==> src/rtl/morse_letter_controller.sv <==
// morse_letter_controller
//   Collects dot/line pulses from the morse decoder into a letter code,
//   closes the letter after GAP_TICKS idle ticks and presents it on a
//   valid/ack handshake. Flags word gaps (WORD_TICKS idle ticks after an
//   emitted letter) and symbol overflow / symbols dropped while holding.
// Ports:
//   clock, reset      : clock, synchronous active-high reset
//   tick_en           : one-cycle pulse per gap-timing unit
//   ld_dot, ld_line   : one-cycle symbol pulses (both high = line)
//   code_ack          : consumer accepts the presented letter
//   symbol_code       : letter bits, 1=line, first symbol in bit 0
//   symbol_len        : number of valid symbols in symbol_code
//   code_valid        : letter presented, held until code_ack
//   word_space        : one-cycle word-gap pulse
//   overflow_err      : one-cycle pulse on too many / dropped symbols
//   busy              : letter in progress, held or being discarded
module morse_letter_controller #(
  parameter int MAX_SYMBOLS = 5,
  parameter int GAP_TICKS   = 8,
  parameter int WORD_TICKS  = 20,
  parameter int CNT_W       = 5
) (
  input  logic                   clock,
  input  logic                   reset,
  input  logic                   tick_en,
  input  logic                   ld_dot,
  input  logic                   ld_line,
  input  logic                   code_ack,
  output logic [MAX_SYMBOLS-1:0] symbol_code,
  output logic [2:0]             symbol_len,
  output logic                   code_valid,
  output logic                   word_space,
  output logic                   overflow_err,
  output logic                   busy
);

  localparam logic [1:0] S_IDLE    = 2'd0;
  localparam logic [1:0] S_COLLECT = 2'd1;
  localparam logic [1:0] S_HOLD    = 2'd2;
  localparam logic [1:0] S_DISCARD = 2'd3;

  localparam logic [CNT_W-1:0] GAP_C  = CNT_W'(GAP_TICKS);
  localparam logic [CNT_W-1:0] WORD_C = CNT_W'(WORD_TICKS);
  localparam logic [CNT_W-1:0] GAP_MAX = '1;
  localparam logic [2:0]       MAX_L  = 3'(MAX_SYMBOLS);

  logic [1:0]             state;
  logic [MAX_SYMBOLS-1:0] code;
  logic [2:0]             len;
  logic [CNT_W-1:0]       gap_cnt;
  logic                   word_armed;

  logic                   sym;
  logic                   gap_inc;
  logic [CNT_W-1:0]       gap_nxt;
  logic                   gap_hit;
  logic                   word_hit;
  logic [MAX_SYMBOLS-1:0] bit0;
  logic [MAX_SYMBOLS-1:0] bit_new;

  assign sym     = ld_dot | ld_line;
  // Counter saturates: once at GAP_MAX it stops incrementing, so the
  // "reaches" compares below fire only on the incrementing tick.
  assign gap_inc  = !sym && tick_en && (gap_cnt != GAP_MAX);
  assign gap_nxt  = gap_cnt + CNT_W'(1);
  assign gap_hit  = gap_inc && (gap_nxt == GAP_C);
  assign word_hit = gap_inc && (gap_nxt == WORD_C);
  assign bit0     = MAX_SYMBOLS'(ld_line);
  assign bit_new  = bit0 << len;

  always_ff @(posedge clock) begin
    if (reset) begin
      state        <= S_IDLE;
      code         <= '0;
      len          <= '0;
      gap_cnt      <= '0;
      word_armed   <= 1'b0;
      word_space   <= 1'b0;
      overflow_err <= 1'b0;
    end else begin
      overflow_err <= 1'b0;
      word_space   <= 1'b0;

      if (sym)          gap_cnt <= '0;
      else if (gap_inc) gap_cnt <= gap_nxt;

      // Word gap is timed independently of the letter FSM.
      if (word_hit && word_armed) begin
        word_space <= 1'b1;
        word_armed <= 1'b0;
      end

      case (state)
        S_IDLE: begin
          if (sym) begin
            code  <= bit0;
            len   <= 3'd1;
            state <= S_COLLECT;
          end
        end
        S_COLLECT: begin
          if (sym) begin
            if (len == MAX_L) begin
              overflow_err <= 1'b1;
              code         <= '0;
              len          <= '0;
              word_armed   <= 1'b0;  // a discarded letter must not end a word
              state        <= S_DISCARD;
            end else begin
              code <= code | bit_new;
              len  <= len + 3'd1;
            end
          end else if (gap_hit) begin
            word_armed <= 1'b1;
            state      <= S_HOLD;
          end
        end
        S_HOLD: begin
          if (code_ack) begin
            if (sym) begin
              code  <= bit0;
              len   <= 3'd1;
              state <= S_COLLECT;
            end else begin
              code  <= '0;
              len   <= '0;
              state <= S_IDLE;
            end
          end else if (sym) begin
            overflow_err <= 1'b1;  // symbol dropped, held letter untouched
          end
        end
        default: begin  // S_DISCARD
          if (gap_hit) state <= S_IDLE;
        end
      endcase
    end
  end

  assign symbol_code = code;
  assign symbol_len  = len;
  assign code_valid  = (state == S_HOLD);
  assign busy        = (state != S_IDLE);

endmodule

==> config.mk <==
export PLATFORM = ihp-sg13g2
export DESIGN_NAME = morse_letter_controller
export DESIGN_NICKNAME = d
export VERILOG_FILES = /design/src/rtl/morse_letter_controller.sv
export SDC_FILE = /design/constraint.sdc
export NUM_CORES = 1
export LEC_CHECK = 0
export ABC_AREA = 1
export BUFFER_PORTS_ARGS = -buffer_cell sg13g2_buf_2
export CAP_MARGIN = 0
export CELL_PAD_IN_SITES_DETAIL_PLACEMENT = 1
export CELL_PAD_IN_SITES_GLOBAL_PLACEMENT = 1
export CORE_AREA = 18 18 85 88
export DETAILED_ROUTE_END_ITERATION = 10
export DIE_AREA = 0 0 103 106
export GPL_ROUTABILITY_DRIVEN = 0
export PLACE_DENSITY = 0.78
export SETUP_SLACK_MARGIN = 0.05
export SYNTH_ARGS = -nofsm -noshare
export SYNTH_HDL_FRONTEND = slang
export SYNTH_SLANG_ARGS = --single-unit
==> constraint.sdc <==
create_clock -name clock -period 1.15 [get_ports clock]
set_input_delay 0.0575 -clock clock [delete_from_list [all_inputs] [get_ports clock]]
set_output_delay 0.0575 -clock clock [all_outputs]
set_load 0.02 [all_outputs]
==> summary.md <==
| Metric | Value |
|---|---|
| Post-DR wirelength/cell | `20.4 um` |
| I/O pin count | `18` |
| Yosys warning total | `1` |
| Fillcell total | `345` |
| First-pass GRT wire length | `6210 um` |
| Initial Util | `40.3%` |
| Min Tclk post-route | `1020 ps` |
| Synth top area share | `48.2%` |
| Routed Antenna Nets | `0` |
| Vias per cell | `5.45` |
| Synth cell types | `19` |
| Die Width | `103 um` |
| Die H | `106 um` |
| Crit path buf inv count | `2` |
| Core area | `4540 sq um` |
| Worst setup EP type | `flip-flop` |
| Slew @ Worst Pin | `293 ps` |
| Max Freq | `0.977 GHz` |
| Clock Root Buffer | `buf_2` |
| Startpoint Class | `flip-flop` |
| Final period util | `89.0%` |
| Synthesized instance count | `137` |
| Nets | `191` |
| Clock tree buffer depth | `2` |
| Slowest Stage Delay on Critical Path | `240 ps` |
| Worst hold path type | `input port to flip-flop` |
| # Taps | `0` |
| Crit-path max FO | `7` |
| Fin. Hold Viols | `0` |
| Num Clock Sinks | `18` |
| Arrival @ worst endpoint | `1100 ps` |
| Final setup viols | `0` |
| Syn_area_per_cell | `13.3 sq um` |
| Via count | `1008` |
| Detailed placer's ending HPWL | `3030 um` |
| Worst path required time | `1230 ps` |
| Worst-Skew Late Latency | `190 ps` |
| Critical-path cell list | `inv_1 > nand2_1 > nor2_1 > nor2_2 > nand2_2 > o21ai_1 > buf_2 > a21oi_1` |
| Diodes inserted | `0` |
| Status | `completed` |
| Layer with the highest usage | `Metal2` |
| CTS tree | `built` |
| Sequential element share of the synthesized area | `48.2%` |
| Grt Metal2 use | `15.2%` |
| Area growth syn-to-layout | `22.5%` |
| LEAKAGE | `0.131 uW` |
| GRT Total Usage | `5.42%` |
| Total congestion overflow | `0` |
| Row count | `18` |
| Post-CTS Hold Buffers | `0` |
| Drt pass-1 iters | `4` |
| Initial detailed-routing violation count | `62` |
| VDD IR max | `6.27 mV` |
| Inserted Clock Buffers | `5` |
| Post-Syn Area | `1830 sq um` |
| H-tree depth | `2` |
| Clock slew at reported path FFs | `60 ps` |
| IO buf count | `17` |
| Die ar. | `10900 sq um` |
| Largest net degree at the start of global routing | `9` |
| Leading area contributor after synthesis | `dfrbpq_1` |
| Metal3 Track Usage GR | `7.68%` |
| #FFs+latches synth | `18` |
| Post-route cell area | `2240 sq um` |
| Initial antenna violation count | `0` |
| Residual DRC | `0` |
| RSZ-0062 raised after global routing | `no` |
| Routed WL | `3780 um` |
| Slew margin rel. | `88.3%` |
| Worst path top cell family by delay | `simple AND/OR/NAND/NOR gates` |
| Setup_tns | `0 ps` |
| Footprint of the multi-input gates | `835 sq um` |
| Main area contributors after synthesis | `dfrbpq_1 48%, nor2_1 8.7%, nand2_1 7.1%, a21oi_1 6.4%, inv_1 6.0%` |
| Vias in the first global route | `1048` |
| Final Instance Count excl. Fillers | `185` |
| Cell count after placement | `173` |
| Share of cells above drive strength 1 | `18.4%` |
| CP max-delay cell | `dfrbpq_1` |
| Max_cap viols | `0` |
| Power per Cell Area | `601 nW/um^2` |
| Max-fanout violation count | `0` |
| GR Util Metal4 | `0%` |
| Register area | `884 sq um` |
| Placement Cell Area | `2120 sq um` |
| Final Skew | `6.19 ps` |
| Crit path kind | `flip-flop to flip-flop` |
| Max-slew violations | `0` |
==> state kept, by name, indices dropped and copies added (netlist names) <==
register and flops:
state 2, gap_cnt 5, symbol_len 3, overflow_err 1
word_space 1, symbol_code 5, word_armed 1
==> cells in the mapped netlist <==
cell      number
o21ai_1        7
tiehi          1
nand3_1       11
nor2b_1        3
nand2_1       18
nand2_2        1
inv_2          1
inv_1         20
and2_1         1
dfrbpq_1      18
nor4_1         2
a21oi_2        1
a22oi_1        1
nor2_1        22
nor3_1        11
buf_1          1
a21oi_1       13
nand2b_1       2
nor2_2         3
==> where the power goes <==
part           total (uW)  switching [uW]  internal (uW)
clock                 233             141           91.6
sequential            904            20.5            883
combinational         210             139           70.1
total                1350             301           1040
==> logic make-up (layout without fill, tap and decap cells) <==
logic type / after synthesis / in the layout / share of synthesized area [%]
buffers and inverters: 22 / 53 / 6.75
and+or+nand+nor: 74 / 74 / 33.3
AOI/OAI and AO/OA: 22 / 22 / 11.3
other: 1 / 18 / 0.397
DFF: 18 / 18 / 48.2
==> worst register-to-register path: cells and delay by family (launching register included) <==
family / cells / stage delay (ps)
compound gates: 2 / 160
buf+inv: 2 / 210
flops: 1 / 240
simple gates: 4 / 310
==> timing repair <==
item | CTS | global route
gates resized for setup | 1 | 5
setup buffers | 1 | 4
pin swaps | 1 | 1
endpoints found under the hold margin | 0 | 0
endpoints found under the setup margin | 5 | 13
==> final cells by class <==
cell class,instances,share of cell area [%]
flip-flops and latches,18,39.4
multi-input cells,96,37.2
repair buffers,25,9.55
tie cells,18,5.83
inverters,21,5.43
clock buffers,5,2.02
clock inverters,2,0.486
==> layer usage <==
metal,routed length [um],vias to the layer above
Metal1,-,537
Metal2,2150,457
Metal4,98,0
Metal5,0,-
Metal3,1530,14
==> metrics by stage <==
step | util [%] | hold slack, ps | power, uW | setup slack [ps]
2_1_floorplan | - | 224 | 1040 | 162
3_3_place_gp | 46.7 | 240 | 1110 | 126
3_5_place_dp | 46.7 | 237 | 1110 | 48.2
4_1_cts | 48.3 | 19.1 | 1350 | 64.9
5_1_grt | 49.4 | 14.6 | 1410 | 37.3
6_report | 49.4 | 34.2 | 1350 | 126
==> final timing paths <==
kind	from	endpoint	slack [ps]	cells past startpoint
setup / recovery	state[0]$_SDFFE_PP0P_	symbol_len[1]$_SDFFE_PP0P_	130	8
hold / removal	reset	word_space$_SDFF_PP0_	30	2
setup reg to reg	state[0]$_SDFFE_PP0P_	symbol_len[1]$_SDFFE_PP0P_	130	8
hold reg to reg	symbol_code[3]$_SDFFE_PP0P_	symbol_code[3]$_SDFFE_PP0P_	290	2
==> cells in the final DEF, fill, tap and decap left out, drive strengths merged <==
| master | Yosys | final |
|---|---|---|
| nor4 | 2 | 2 |
| buf | 1 | 30 |
| nor3 | 11 | 11 |
| nor2 | 25 | 25 |
| and2 | 1 | 1 |
| tiehi | 1 | 18 |
| o21ai | 7 | 7 |
| nor2b | 3 | 3 |
| nand3 | 11 | 11 |
| nand2b | 2 | 2 |
| a22oi | 1 | 1 |
| dfrbpq | 18 | 18 |
| a21oi | 14 | 14 |
| nand2 | 19 | 19 |
| inv | 21 | 23 |
No activity file was read; power rests on OpenSTA's default activity.
